**config.mk**
```make
export PLATFORM = asap7
export DESIGN_NAME = tis_node
export DESIGN_NICKNAME = d
export VERILOG_FILES = /design/src/rtl/tis_node.sv
export SDC_FILE = /design/constraint.sdc
export NUM_CORES = 1
export LEC_CHECK = 0
export ABC_AREA = 1
export BUFFER_PORTS_ARGS = -buffer_cell BUFx2_ASAP7_75t_R
export CORE_UTILIZATION = 54
export CORNER = BC
export DETAILED_ROUTE_END_ITERATION = 10
export GPL_TIMING_DRIVEN = 0
export PLACE_DENSITY = 0.87
export SLEW_MARGIN = 20
export SYNTH_ARGS = -nofsm -noshare
export SYNTH_HDL_FRONTEND = slang
export SYNTH_SLANG_ARGS = --single-unit
```
**constraint.sdc**
```tcl
# times in ps, capacitances in fF
create_clock -name clk -period 670 [get_ports clk]
set_input_delay 100.5 -clock clk [delete_from_list [all_inputs] [get_ports clk]]
set_output_delay 100.5 -clock clk [all_outputs]
set_load 0.5 [all_outputs]
```
**src/rtl/tis_node.sv**
```systemverilog
// tis_node: stored-program execution node for the tiscomp fabric.
//
// Runs up to PROG_DEPTH 20-bit instructions from the flat 'prog' bus. It has
// a saturating ACC and a BAK register, and four valid/ready ports
// (0=UP 1=DOWN 2=LEFT 3=RIGHT) in each direction.
//
// Ports:
//   clk, rst_n           clock, asynchronous active-low reset
//   prog                 flat program, slot i = prog[20*i +: 20]
//   p_len                active program length (0 = node idle)
//   in_data/in_valid     per-port input data and valid
//   in_ready             per-port input ready (at most one bit high)
//   out_data/out_valid   per-port output data and valid
//   out_ready            per-port output ready
//   pc, acc, bak         architectural state
//   stall_cnt            blocked-cycle counter (only with TIS_STALL_CNT_EN)
//   halted               HCF executed
//
// Optional build macro: TIS_STALL_CNT_EN adds the 16-bit stall_cnt output.

// One output port register. The value is loaded when a port-destination MOV
// issues, and valid is cleared when the neighbour accepts it.
module tis_oport #(
    parameter int DATA_W = 11
) (
    input  logic              clk,
    input  logic              rst_n,
    input  logic              load_i,
    input  logic [DATA_W-1:0] data_i,
    input  logic              done_i,
    output logic [DATA_W-1:0] data_o,
    output logic              valid_o
);
    logic [DATA_W-1:0] data_q;
    logic              valid_q;

    always_ff @(posedge clk or negedge rst_n) begin
        if (!rst_n) begin
            data_q  <= '0;
            valid_q <= 1'b0;
        end else if (load_i) begin
            data_q  <= data_i;
            valid_q <= 1'b1;
        end else if (done_i) begin
            valid_q <= 1'b0;
        end
    end

    assign data_o  = data_q;
    assign valid_o = valid_q;
endmodule

module tis_node #(
    parameter int  PROG_DEPTH = 15,
    parameter int  DATA_W     = 11,
    parameter int  SAT_MAX    = 999,
    localparam int PC_W       = $clog2(PROG_DEPTH)
) (
    input  logic                     clk,
    input  logic                     rst_n,
    input  logic [PROG_DEPTH*20-1:0] prog,
    input  logic [PC_W:0]            p_len,
    input  logic [4*DATA_W-1:0]      in_data,
    input  logic [3:0]               in_valid,
    output logic [3:0]               in_ready,
    output logic [4*DATA_W-1:0]      out_data,
    output logic [3:0]               out_valid,
    input  logic [3:0]               out_ready,
    output logic [PC_W-1:0]          pc,
    output logic [DATA_W-1:0]        acc,
    output logic [DATA_W-1:0]        bak,
`ifdef TIS_STALL_CNT_EN
    output logic [15:0]              stall_cnt,
`endif
    output logic                     halted
);
    typedef enum logic [1:0] {S_RUN, S_WRITE, S_HALT} state_e;

    localparam logic [2:0] OP_MOV  = 3'd1;
    localparam logic [2:0] OP_ADD  = 3'd2;
    localparam logic [2:0] OP_SUB  = 3'd3;
    localparam logic [2:0] OP_JMP  = 3'd4;
    localparam logic [2:0] OP_JRO  = 3'd5;
    localparam logic [2:0] OP_MISC = 3'd6;

    localparam logic signed [DATA_W:0] SMAX = (DATA_W+1)'(SAT_MAX);

    state_e                   state_q, state_d;
    logic [PC_W-1:0]          pc_q, pc_d;
    logic signed [DATA_W-1:0] acc_q, acc_d, bak_q, bak_d;
    logic [1:0]               wport_q, wport_d;

    logic [3:0][DATA_W-1:0]   in_arr, out_arr;
    logic [3:0]               ld, wdone;

    assign in_arr   = in_data;
    assign out_data = out_arr;

    // Instruction fetch; slots past PROG_DEPTH read as NOP.
    logic [19:0] ins;
    always_comb begin
        ins = '0;
        if (32'(pc_q) < PROG_DEPTH) ins = prog[32'(pc_q)*20 +: 20];
    end

    logic [2:0]  op, dst;
    logic        imm;
    logic [12:0] src;
    assign op  = ins[19:17];
    assign imm = ins[16];
    assign dst = ins[15:13];
    assign src = ins[12:0];

    logic unused;
    assign unused = ^src[12:11];

    logic signed [10:0]       imm11;
    logic signed [DATA_W-1:0] imm_val, src_val;
    assign imm11   = src[10:0];
    assign imm_val = DATA_W'(imm11);

    // Port index = code-2, taken modulo 4 on the low two bits (2..5 -> 0..3).
    logic [1:0] sp, dp;
    assign sp = src[1:0] - 2'd2;
    assign dp = dst[1:0] - 2'd2;

    logic uses_src, port_src, run_ok, fire;
    assign uses_src = (op == OP_MOV) || (op == OP_ADD) || (op == OP_SUB) || (op == OP_JRO);
    assign port_src = uses_src && !imm && (src[2:0] >= 3'd2) && (src[2:0] <= 3'd5);
    assign run_ok   = (state_q == S_RUN) && (p_len != '0);
    assign fire     = run_ok && (!port_src || in_valid[sp]);

    always_comb begin
        src_val = '0;
        if (imm) begin
            src_val = imm_val;
        end else begin
            case (src[2:0])
                3'd0:                   src_val = acc_q;
                3'd2, 3'd3, 3'd4, 3'd5: src_val = in_arr[sp];
                default:                src_val = '0;
            endcase
        end
    end

    always_comb begin
        in_ready = '0;
        if (run_ok && port_src) in_ready[sp] = 1'b1;
    end

    // Sequential successor, wrapping at the end of the active program.
    logic [PC_W:0]   plen_m1;
    logic [PC_W-1:0] pc_seq, jmp_tgt, jro_tgt;
    assign plen_m1 = p_len - 1'b1;
    assign pc_seq  = ({1'b0, pc_q} == plen_m1) ? '0 : pc_q + 1'b1;
    assign jmp_tgt = ({1'b0, src[PC_W-1:0]} >= p_len) ? plen_m1[PC_W-1:0] : src[PC_W-1:0];

    logic signed [DATA_W+1:0] jro_sum;
    assign jro_sum = $signed({{(DATA_W+1-PC_W){1'b0}}, pc_q}) + (DATA_W+2)'(src_val);
    always_comb begin
        if (jro_sum < 0)
            jro_tgt = '0;
        else if (jro_sum >= $signed((DATA_W+2)'(p_len)))
            jro_tgt = plen_m1[PC_W-1:0];
        else
            jro_tgt = jro_sum[PC_W-1:0];
    end

    function automatic logic signed [DATA_W-1:0] sat(input logic signed [DATA_W:0] v);
        if (v > SMAX)       return SMAX[DATA_W-1:0];
        else if (v < -SMAX) return DATA_W'(-SMAX);
        else                return v[DATA_W-1:0];
    endfunction

    // Sum taken one bit wider than the operands so it cannot wrap before clamping.
    logic signed [DATA_W:0] alu_sum;
    assign alu_sum = (op == OP_SUB) ? (DATA_W+1)'(acc_q) - (DATA_W+1)'(src_val)
                                    : (DATA_W+1)'(acc_q) + (DATA_W+1)'(src_val);

    logic take;
    always_comb begin
        case (dst)
            3'd0:    take = 1'b1;
            3'd1:    take = (acc_q == 0);
            3'd2:    take = (acc_q != 0);
            3'd3:    take = (acc_q > 0);
            3'd4:    take = (acc_q < 0);
            default: take = 1'b0;
        endcase
    end

    always_comb begin
        state_d = state_q;
        pc_d    = pc_q;
        acc_d   = acc_q;
        bak_d   = bak_q;
        wport_d = wport_q;
        ld      = '0;
        wdone   = '0;
        case (state_q)
            S_RUN: begin
                if (fire) begin
                    pc_d = pc_seq;
                    case (op)
                        OP_MOV: begin
                            case (dst)
                                3'd0: acc_d = sat((DATA_W+1)'(src_val));
                                3'd2, 3'd3, 3'd4, 3'd5: begin
                                    // pc holds until the neighbour takes the word
                                    ld[dp]  = 1'b1;
                                    wport_d = dp;
                                    state_d = S_WRITE;
                                    pc_d    = pc_q;
                                end
                                default: ;
                            endcase
                        end
                        OP_ADD, OP_SUB: acc_d = sat(alu_sum);
                        OP_JMP: if (take) pc_d = jmp_tgt;
                        OP_JRO: pc_d = jro_tgt;
                        OP_MISC: begin
                            case (dst)
                                3'd0: begin
                                    acc_d = bak_q;
                                    bak_d = acc_q;
                                end
                                3'd1: bak_d = acc_q;
                                3'd2: acc_d = -acc_q;
                                3'd3: begin
                                    state_d = S_HALT;
                                    pc_d    = pc_q;
                                end
                                default: ;
                            endcase
                        end
                        default: ;
                    endcase
                end
            end
            S_WRITE: begin
                if (out_ready[wport_q]) begin
                    wdone[wport_q] = 1'b1;
                    pc_d           = pc_seq;
                    state_d        = S_RUN;
                end
            end
            default: ;
        endcase
    end

    always_ff @(posedge clk or negedge rst_n) begin
        if (!rst_n) begin
            state_q <= S_RUN;
            pc_q    <= '0;
            acc_q   <= '0;
            bak_q   <= '0;
            wport_q <= '0;
        end else begin
            state_q <= state_d;
            pc_q    <= pc_d;
            acc_q   <= acc_d;
            bak_q   <= bak_d;
            wport_q <= wport_d;
        end
    end

    for (genvar p = 0; p < 4; p++) begin : g_oport
        tis_oport #(.DATA_W(DATA_W)) u_oport (
            .clk     (clk),
            .rst_n   (rst_n),
            .load_i  (ld[p]),
            .data_i  (src_val),
            .done_i  (wdone[p]),
            .data_o  (out_arr[p]),
            .valid_o (out_valid[p])
        );
    end

`ifdef TIS_STALL_CNT_EN
    logic [15:0] stall_q, stall_d;
    logic        blocked;
    assign blocked = (run_ok && port_src && !in_valid[sp]) ||
                     ((state_q == S_WRITE) && !out_ready[wport_q]);
    assign stall_d = (blocked && stall_q != 16'hFFFF) ? stall_q + 16'd1 : stall_q;
    always_ff @(posedge clk or negedge rst_n) begin
        if (!rst_n) stall_q <= '0;
        else        stall_q <= stall_d;
    end
    assign stall_cnt = stall_q;
`endif

    assign pc     = pc_q;
    assign acc    = acc_q;
    assign bak    = bak_q;
    assign halted = (state_q == S_HALT);
endmodule

```
; ---- After elaboration in Yosys (flattened, before gate mapping)
; Index checks and enable logic that the tools add are counted.
[totals]
regBits = 78
latch_bits = 0
mem_bits_rw = 0
romBits = 0
input_bits = 359
word_cells = 160
mem_count = 0
[op_classes]
add_sub_neg = 8
mul = 1
div = 0
magnitude_cmp = 18
n_eq_ne = 27
shift = 1
muxes = 56
n_bitwise = 0
reduce_logical = 36
[ops]
columns = operator, count
row1 = 300-bit by 10-bit indexed part select with 20-bit output, 1
row2 = 11-bit two-way mux, 7
row3 = 4-bit two-way mux, 16
row4 = 11-bit one-hot mux with 2 select lines, 2
row5 = 11-bit one-hot mux with 3 select lines, 1
row6 = 32-bit logical NOT, 1
row7 = 32-bit nonzero test, 1
row8 = 11-bit binary-select mux with 2-bit select, 1
row9 = "3-bit == test, second input constant", 7
row10 = 20-bit two-way mux, 1
row11 = "3-bit by 2-bit == test with 1-bit output, second input constant", 6
row12 = 4-bit one-hot mux with 4 select lines, 1
row13 = 1-bit two-way mux, 13
row14 = 11-bit by 11-bit adder with 12-bit output, 1
row15 = 5-bit by 11-bit adder with 12-bit output, 1
row16 = 12-bit by 6-bit >= comparator with 1-bit output, 1
row17 = "12-bit by 11-bit greater-than comparator with 1-bit output, second input constant", 1
row18 = "12-bit by 1-bit < comparator with 1-bit output, second input constant", 1
row19 = "12-bit by 11-bit < comparator with 1-bit output, second input constant", 1
row20 = 12-bit two-way mux, 1
row21 = "3-bit by 2-bit != test with 1-bit output, second input constant", 4
row22 = 11-bit by 11-bit subtractor with 12-bit output, 1
row23 = "11-bit by 1-bit greater-than comparator with 1-bit output, second input constant", 1
row24 = "11-bit greater-than comparator, second input constant", 1
row25 = 39 further kinds, 75

; ---- Longest topological paths before layout
; Gate-level depths: netlist (run 1).
[logic_depth]
ltp_word = 16
depth_mapped = 32
mapped_depth_nobuf = 29

; ---- Cells and area by module
; From an unflattened synthesis (run 1), not the netlist that was laid out.
[unflattened]
hier_cells = 1512
hier_area_um2 = 169.128
[modules_own_cells]
columns = mod, instances, cells_each, area_each_um2, seq_area_each_um2
row1 = tis_node, 1, 1304, 136.819, 11.372
row2 = tis_oport, 4, 52, 8.077, 4.549

; ---- Worst setup path before layout (run 1)
; OpenSTA, ideal clock, no wires.
[synth_path]
kind = reg-to-reg
from = register pc_q[1], in the netlist pc[1]
to = register acc_q[6], in the netlist acc[6]
t_arrival_ps = 565.2
setup_slack_ps = 89.6
path_stages_with_launch = 27
path_buffers = 5
period_less_slack_ps = 580.4
path_cell_list = DFFASRHQNx1 -> BUFx6f -> BUFx3 -> BUFx2 -> BUFx2 -> OA21x2 -> OA21x2 -> OA21x2 -> AO21x1 -> NAND2x1 -> NOR2x1 -> BUFx2 -> NOR2x1 -> XOR2x2 -> FAx1 -> FAx1 -> INVx1 -> NAND3x1 -> AOI21x1 -> AOI21x1 -> INVx1 -> NAND2x1 -> NAND2x1 -> XNOR2x2 -> AOI21x1 -> AOI21x1 -> AOI21x1
[synth_between]
elab_chain_len = 14
[synth_rtl]
columns = element, line
row1 = start: declaration, 89  ; logic [PC_W-1:0] pc_q, pc_d;
row2 = start signal: assignment, 260  ; pc_q <= pc_d;
row3 = 4-bit by 3-bit multiplier with 7-bit output, 103  ; if (32'(pc_q) < PROG_DEPTH) ins = prog[32'(pc_q)*20 +: 20];
row4 = 300-bit by 10-bit indexed part select with 20-bit output, 103
row5 = 20-bit two-way mux (*), 103
row6 = "2-bit subtractor, or another cell as far along", 124  ; assign sp = src[1:0] - 2'd2;
row7 = 11-bit binary-select mux with 2-bit select or 1-bit logical OR (tied branches), "140, 128"
row8 = 11-bit two-way mux (not written as such) or 1-bit logical OR (tied branches), "140, 128"
row9 = 11-bit one-hot mux with 2 select lines or 1-bit logical OR (tied branches), "138, 128"
row10 = 11-bit two-way mux or 1-bit logical AND (tied branches), "135, 129"
row11 = "11-bit by 11-bit adder with 12-bit output, or another cell as far along", 178  ; : (DATA_W+1)'(acc_q) + (DATA_W+1)'(src_val);
row12 = 12-bit two-way mux or 1-bit logical AND (tied branches), "177, 129"
row13 = 12-bit by 11-bit < comparator with 1-bit output or 1-bit logical NOT (tied branches), "171, 131"
row14 = 11-bit two-way mux or 1-bit logical OR (tied branches), "171, 131"
row15 = 11-bit two-way mux or 1-bit logical AND (tied branches), "170, 131"
row16 = 11-bit one-hot mux with 3 select lines or 5-bit AND reduction (tied branches), -
row17 = end signal: assignment, 255  ; acc_q <= '0;
row18 = end signal: assignment, 261  ; acc_q <= acc_d;
row19 = end: declaration, 90  ; logic signed [DATA_W-1:0] acc_q, acc_d, bak_q, bak_d;
; Mark *: on every way between the ends. The rest lies on a longest branch, timed or not. The select of a mux whose other input is x is not followed.
; A chain may end at the register's enable or synchronous reset.

; ---- Final worst setup path (run 1)
[layout_path]
from = register pc_q[1], in the netlist pc[1]
to = register acc_q[9], in the netlist acc[9]
; The elaborated chain is that of the path after synthesis.

==> results.sh, run 1 <==
export IMPL_status="complete, no violations"
export IMPL_grt_pass1_wl_um=8050
export IMPL_max_stage_delay_ps=55
export IMPL_grt_usage=0.162
export IMPL_synth_seq_cells=78
export IMPL_required_ps=705
export IMPL_p_per_area_nw_per_um2=2430
export IMPL_post_cts_setup_buffer_count=0
export IMPL_htreeDepth=3
export IMPL_cts_max_path_buffers=2
export IMPL_final_area_um2=211
export IMPL_ant_nets=0
export IMPL_relSlewSlack=0.722
export IMPL_rows=65
export IMPL_ctsRootBufferMaster="BUFx4"
export IMPL_fin_crit_ps=652
export IMPL_post_dp_hpwl_um=4530
export IMPL_timing_rr_start="pc[1]$_DFFE_PN0P_"
export IMPL_ys_types=44
export IMPL_postPlaceCellArea_um2=208
export IMPL_hold_path_class="reg2reg"
export IMPL_tightest_slew_ps=88.9
export IMPL_fin_hold_ws_ps=46.2
export IMPL_yosys_warnings=1
export IMPL_synth_commonest_cells="207 x INVx1, 187 x NOR2x1, 166 x OAI21x1, 145 x OA21x2, 141 x NAND2x1"
export IMPL_wl_per_cell_um=2.42
export IMPL_drt_iter0_drc=292
export IMPL_drcViolationCount=0
export IMPL_grtUsagem2=0.325
export IMPL_syn2layout_area_growth_pct=23.1
export IMPL_post_cts_resized=0
export IMPL_finClkSkew_ps=3.28
export IMPL_cts_hold_buf=0
export IMPL_max_freq_mhz=1530
export IMPL_numPortBuffers=407
export IMPL_cp_slowest_cell="DFFASRHQNx1"
export IMPL_end_kind="register"
export IMPL_rr_worst_depth=27
export IMPL_finalSetupViolations=0
export IMPL_synth_async_reset_ratio=1.00
export IMPL_hold_depth=1
export IMPL_start_util=0.549
export IMPL_via_per_inst=7.48
export IMPL_cts_buffers=9
export IMPL_cts_clk_slew_worst_paths_ps=21
export IMPL_yosysSeqAreaShare=0.173
export IMPL_fin_crit_sh=0.973
export IMPL_drt_wl_total_um=5330
export IMPL_gr_usage_m4=0.0788
export IMPL_syn_area_per_cell_um2=0.109
export IMPL_fp_dieArea_um2=392
export IMPL_clk_insertion_delay_late_ps=49
export IMPL_arrival_ps=687
export IMPL_nets=2432
export IMPL_fin_util=0.675
export IMPL_path_max_fanout=10
export IMPL_ir_worst_vdd_mv=1.07
export IMPL_netlist_area_um2=171
export IMPL_yosys_area_top_type_share=0.173
export IMPL_die_x_um=19.8
export IMPL_r2r_end="acc[9]$_DFFE_PN0P_"
export IMPL_crit_type="reg2reg"
export IMPL_start_kind="register"
export IMPL_min_to="state_q[1]$_DFFE_PN0P_"
export IMPL_synth_ff_type="DFFASRHQNx1"
export IMPL_grt_pass1_vias=15567
export IMPL_vias=16489
export IMPL_rsz0062_at_grt="false"
export IMPL_drv_slew=0
export IMPL_dr_pass1_iters=4
export IMPL_syn_inst=1569
export IMPL_leakage_nw=129
export IMPL_drive_above_1_share=0.383
export IMPL_yosysMostFrequentCell="INVx1"
export IMPL_m3_usage=0.337
export IMPL_antenna_cells=0
export IMPL_busiest_layer="M3"
export IMPL_grt_overflow_total=0
export IMPL_ios=438
export IMPL_clkSinkCount=78
export IMPL_place_congestion=0.650
export IMPL_cp_top_family="buffers and inverters"
export IMPL_cpMostUsedCell="AOI21x1"
export IMPL_r2r_slack_ps=18
export IMPL_timing_critical_path_buf_inv=8
export IMPL_hold_start="state_q[1]$_DFFE_PN0P_"
export IMPL_synth_area_leaders="DFFASRHQNx1 17%, OAI21x1 11%, NOR2x1 9.6%, AOI21x1 9.3%, OA21x2 8.7%"
export IMPL_cts_tree="built"
export IMPL_synth_top_area_cell="DFFASRHQNx1"
export IMPL_setup_tns_ps=0
export IMPL_hold_violations=0
export IMPL_maxCapViolCount=0
export IMPL_grt_max_degree=79
export IMPL_core_area_um2=312
export IMPL_die_h_um=19.8
-- cell type report --
class,count,area (um^2)
Inverter,216,9.68
Clock buffer,11,1.22
Tie cell,78,3.41
Fill cell,1726,101
Multi-Input combinational cell,1175,124
Timing Repair Buffer,411,30.5
Sequential cell,78,29.6
Tap cell,130,3.79
Buffer,99,7.95
Clock inverter,5,0.685
-- state kept, by name, summed over array words and instances, names as in the netlist --
name / count
state_q: 2
g_oport.u_oport.data_o: 44
g_oport.u_oport.valid_o: 4
wport_q: 2
pc: 4
bak: 11
acc: 11
-- worst max path at each step --
stage                                 start                  to  slack (ps)  cells past startpoint
after floorplan           pc[1]$_DFFE_PN0P_  acc[6]$_DFFE_PN0P_          90                     26
after global placement    pc[1]$_DFFE_PN0P_  acc[6]$_DFFE_PN0P_          29                     26
after detailed placement          prog[100]  acc[8]$_DFFE_PN0P_          23                     27
after CTS                 pc[1]$_DFFE_PN0P_  acc[8]$_DFFE_PN0P_          19                     26
after global routing      pc[1]$_DFFE_PN0P_  acc[8]$_DFFE_PN0P_           3                     27
final                     pc[1]$_DFFE_PN0P_  acc[9]$_DFFE_PN0P_          18                     27
-- kinds of logic after synthesis --
group                      synth area share
adders and majority gates           0.00750
other                              0.000256
buffers and inverters                 0.103
and+or+nand+nor                       0.269
DFF                                   0.173
AOI/OAI and AO/OA                     0.419
xor gates and xnor gates             0.0292
-- routing by layer --
| layer | wire (um) | part of all wire |
|---|---|---|
| M5 | 313 | 0.059 |
| M7 | 1 | 0.00019 |
| M2 | 1540 | 0.29 |
| M4 | 896 | 0.17 |
| M3 | 2570 | 0.48 |
| M6 | 1 | 0.00019 |
-- through the flow --
stage	total power, W	setup slack (ps)	instances
after detailed placement	0.000391	23.3	2183
after global routing	0.000526	3.43	2203
final	0.000512	17.8	2203
after CTS	0.000507	19.0	2199
after floorplan	0.000318	89.6	1646
after global placement	0.000388	28.9	2183
-- power by group --
group	internal [W]	switching (W)	leakage [nW]
sequential	0.000113	0	8.61
combinational	0.000119	0.000161	119
clock	0.0000496	0.0000699	1.33
total	0.000282	0.000231	129
-- worst reg2reg max path: stages (launching register included) --
cell and delay (ps):
DFFASRHQNx1 55, BUFx6f 22, BUFx3 26, BUFx2 28, BUFx2 29, OA21x2 18
OA21x2 12, OA21x2 17, AO21x1 27, NAND2x1 37, NOR2x1 19, BUFx2 32
NOR2x1 14, XOR2x2 26, FAx1 38, FAx1 27, BUFx3 22, INVx1 11
NAND3x1 9, AOI21x1 22, AOI21x1 18, INVx1 11, NAND2x1 9, NAND2x1 10
XNOR2x2 34, AOI21x1 29, AOI21x1 24, AOI21x1 13
-- placed cells by master, fill, tap and decap left out, drive strengths merged, types with 5 or more instances in the layout --
cell type  netlist  layout
AND2            49      49
AND3            61      61
AO21           134     134
AO22             9       9
AO221           29      29
AOI21          136     136
AOI211           5       5
AOI221           7       7
BUF             99     521
DFFASRHQN       78      78
FA               5       5
INV            216     220
NAND2          148     148
NAND3           17      17
NOR2           194     194
NOR3             9       9
OA21           145     145
OA211            8       8
OAI21          166     166
OR2              5       5
TIEHI            1      78
XOR2            29      29
No activity file was read; power rests on OpenSTA's default activity.
==> run 2: changes to the inputs <==
Settings changed: SYNTH_HIERARCHICAL from default to 1, SYNTH_MINIMUM_KEEP_SIZE from default to 0.
==> run 2 against run 1 <==
Net effect:
- core utilization down 0.44 points
- maximum frequency up 2.3%
- critical path depth down 1
- sequential power up 16%
- clock skew down 0.41 ps
- synthesized area down 1.1%
- critical path type unchanged
- largest cell class unchanged
- largest power group unchanged
==> results.sh, run 2 <==
export IMPL_status="complete, no violations"
export IMPL_post_dp_hpwl_um=4360
export IMPL_synthSimpleGateAreaFrac=0.280
export IMPL_fin_crit_sh=0.951
export IMPL_postPlaceCellArea_um2=206
export IMPL_synth_comb_area_leader="compound AO/OA/AOI/OAI gates"
export IMPL_arrival_ps=673
export IMPL_drt_iter0_drc=335
export IMPL_rsz0062_at_grt="false"
export IMPL_pwr_share_clk=0.224
export IMPL_tightest_slew_ps=106
export IMPL_synth_top_area_cell="DFFASRHQNx1"
export IMPL_m3_usage=0.328
export IMPL_largest_reg_flops=44
export IMPL_antenna_cells=0
export IMPL_ant_nets=0
export IMPL_via_per_inst=7.45
export IMPL_path_max_fanout=10
export IMPL_synth_async_reset_ratio=1.00
export IMPL_place_congestion=0.632
export IMPL_synth_xor_area_frac=0.0247
export IMPL_drt_wl_total_um=5110
export IMPL_end_kind="register"
export IMPL_netSwitchingPower_w=0.000209
export IMPL_busiest_layer="M3"
export IMPL_dr_pass1_iters=4
export IMPL_nets=2368
export IMPL_syn_area_per_cell_um2=0.112
export IMPL_drv_slew=0
export IMPL_start_kind="register"
export IMPL_required_ps=706
export IMPL_cts_hold_buf=0
export IMPL_cpMostUsedCell="AOI21x1"
export IMPL_gr_usage_m4=0.0712
export IMPL_fillers=1626
export IMPL_dp_slack_ps=45.3
export IMPL_start_util=0.546
export IMPL_yosys_area_top_type_share=0.175
export IMPL_final_area_um2=208
export IMPL_die_h_um=19.7
export IMPL_wl_per_cell_um=2.39
export IMPL_grt_pass1_vias=15176
export IMPL_hold_violations=0
export IMPL_synth_area_leaders="DFFASRHQNx1 17%, OAI21x1 13%, NAND2x1 10%, AOI21x1 8.3%, NOR2x1 7.3%"
export IMPL_cp_slowest_cell="DFFASRHQNx1"
export IMPL_drive_above_1_share=0.380
export IMPL_final_cell_mix="463 x BUFx2, 201 x INVx1, 195 x NAND2x1, 192 x OAI21x1, 142 x NOR2x1"
export IMPL_post_cts_resized=0
export IMPL_die_x_um=19.7
export IMPL_synth_ff_type="DFFASRHQNx1"
export IMPL_synth_fa_ha_area_frac=0.00836
export IMPL_hold_path_class="reg2reg"
export IMPL_finalSetupViolations=0
export IMPL_core_area_um2=310
export IMPL_grt_overflow_total=0
export IMPL_grt_max_degree=79
export IMPL_ios=438
export IMPL_crit_type="reg2reg"
export IMPL_grt_usage=0.157
export IMPL_htreeDepth=3
export IMPL_max_freq_mhz=1570
export IMPL_synth_compound_area_share=0.399
export IMPL_netlist_area_um2=169
export IMPL_max_stage_delay_ps=53
export IMPL_cp_top_family="compound AO/OA/AOI/OAI gates"
export IMPL_cts_max_path_buffers=2
export IMPL_ir_worst_vdd_mv=1.17
export IMPL_leakage_nw=139
export IMPL_p_int_w=0.000283
export IMPL_finClkSkew_ps=2.87
export IMPL_ys_types=42
export IMPL_grt_pass1_wl_um=7710
export IMPL_cts_clk_slew_worst_paths_ps=18
export IMPL_yosys_warnings=36
export IMPL_setup_tns_ps=0
export IMPL_syn_inst=1512
export IMPL_rows=65
export IMPL_p_sw_frac=0.424
export IMPL_r2r_slack_ps=33
export IMPL_relSlewSlack=0.670
export IMPL_fin_hold_ws_ps=38.0
export IMPL_fp_dieArea_um2=388
export IMPL_numPortBuffers=406
export IMPL_yosysSeqAreaShare=0.175
export IMPL_synth_seq_cells=78
export IMPL_finalWorstSetupSlack_ps=32.7
export IMPL_maxCapViolCount=0
export IMPL_ctsRootBufferMaster="BUFx4"
export IMPL_p_per_area_nw_per_um2=2370
export IMPL_pwr_share_comb=0.509
export IMPL_clkSinkCount=78
export IMPL_timing_critical_path_buf_inv=7
export IMPL_cts_buffers=9
export IMPL_grtUsagem2=0.312
export IMPL_syn2layout_area_growth_pct=23.0
export IMPL_vias=15940
export IMPL_pwr_share_seq=0.267
export IMPL_layout_commonest_cell="BUFx2"
export IMPL_yosysMostFrequentCell="INVx1"
export IMPL_synth_commonest_cells="201 x INVx1, 195 x NAND2x1, 192 x OAI21x1, 142 x NOR2x1, 121 x AOI21x1"
export IMPL_post_cts_setup_buffer_count=0
export IMPL_drcViolationCount=0
export IMPL_clk_insertion_delay_late_ps=48
export IMPL_cts_tree="built"
export IMPL_fin_crit_ps=637
[run 2: cell types whose count changed in the layout (fill, tap and decap cells not counted), moves of 7 or more]
cell     delta
OAI21x1    +26
NOR3x1      +7
AND3x1     -32
OA21x2     -33
NAND2x1    +54
NOR2x2      +7
BUFx2      -27
BUFx12f     +7
NOR2x1     -45
AO221x1     -9
AOI21x1    -15
BUFx6f     +11
AO21x1     -27
[run 2: worst paths after layout]
check                           cells after the start                                        to                                     start
worst max-delay path                               26                        acc[1]$_DFFE_PN0P_                         pc[0]$_DFFE_PN0P_
worst min-delay path                                1  g_oport[2].u_oport/data_o[1]$_DFFE_PN0P_  g_oport[2].u_oport/data_o[1]$_DFFE_PN0P_
worst max register to register                     26                        acc[1]$_DFFE_PN0P_                         pc[0]$_DFFE_PN0P_
worst min register to register                      1  g_oport[2].u_oport/data_o[1]$_DFFE_PN0P_  g_oport[2].u_oport/data_o[1]$_DFFE_PN0P_
max in group asynchronous                           2                        acc[0]$_DFFE_PN0P_                                     rst_n
min in group asynchronous                           1  g_oport[0].u_oport/data_o[7]$_DFFE_PN0P_                                     rst_n
[run 2: area by class of cell]
| class | count | area, um^2 | area share |
|---|---|---|---|
| repair buffers | 408 | 30.2 | 0.145 |
| clock inverters | 4 | 0.365 | 0.00175 |
| flip-flops and latches | 78 | 29.6 | 0.142 |
| well taps | 130 | 3.79 | 0.0182 |
| clock buffers | 12 | 1.24 | 0.00596 |
| inverters | 209 | 9.29 | 0.0447 |
| tie cells | 78 | 3.41 | 0.0164 |
| plain buffers | 93 | 9.67 | 0.0465 |
| multi-input cells | 1127 | 120 | 0.579 |
[run 2: cell families after synthesis]
| family | count (synthesis) |
|---|---|
| compound gates | 601 |
| simple gates | 492 |
| buf+inv | 302 |
| flops | 78 |
| xor+xnor | 26 |
| fa+ha+maj | 8 |
| other cells | 5 |
[run 2: worst reg2reg max path, delay by kind of cell (launching register included)]
family                   cells  stage delay [ps]
AO/OA/AOI/OAI               10              191
adder cells (fa/ha/maj)      2               56
flip-flops                   1               53
buffers and inverters        7              173
AND/OR/NAND/NOR              5               87
XOR/XNOR                     2               65
[run 2: power groups by stage]
| stage | sequential [W] | clock [W] | combinational, W |
|---|---|---|---|
| 6_report | 0.000131 | 0.000111 | 0.000251 |
| 3_5_place_dp | 0.000136 | 0 | 0.000247 |
| 5_1_grt | 0.000131 | 0.000115 | 0.000260 |
| 3_3_place_gp | 0.000136 | 0 | 0.000243 |
| 2_1_floorplan | 0.000136 | 0 | 0.000177 |
| 4_1_cts | 0.000132 | 0.000111 | 0.000247 |
[run 2: per-stage QoR]
stage	cells	util	power (W)
after floorplan	1585	-	0.000312
after global placement	2121	0.664	0.000379
after detailed placement	2121	0.664	0.000383
after CTS	2137	0.669	0.000490
after global routing	2139	0.671	0.000506
final	2139	0.671	0.000493
[run 2: routing by layer]
metal,routed length (um),part of all wire
M2,1460,0.29
M3,2510,0.49
M4,822,0.16
M5,319,0.062
M6,0,0
M7,0,0
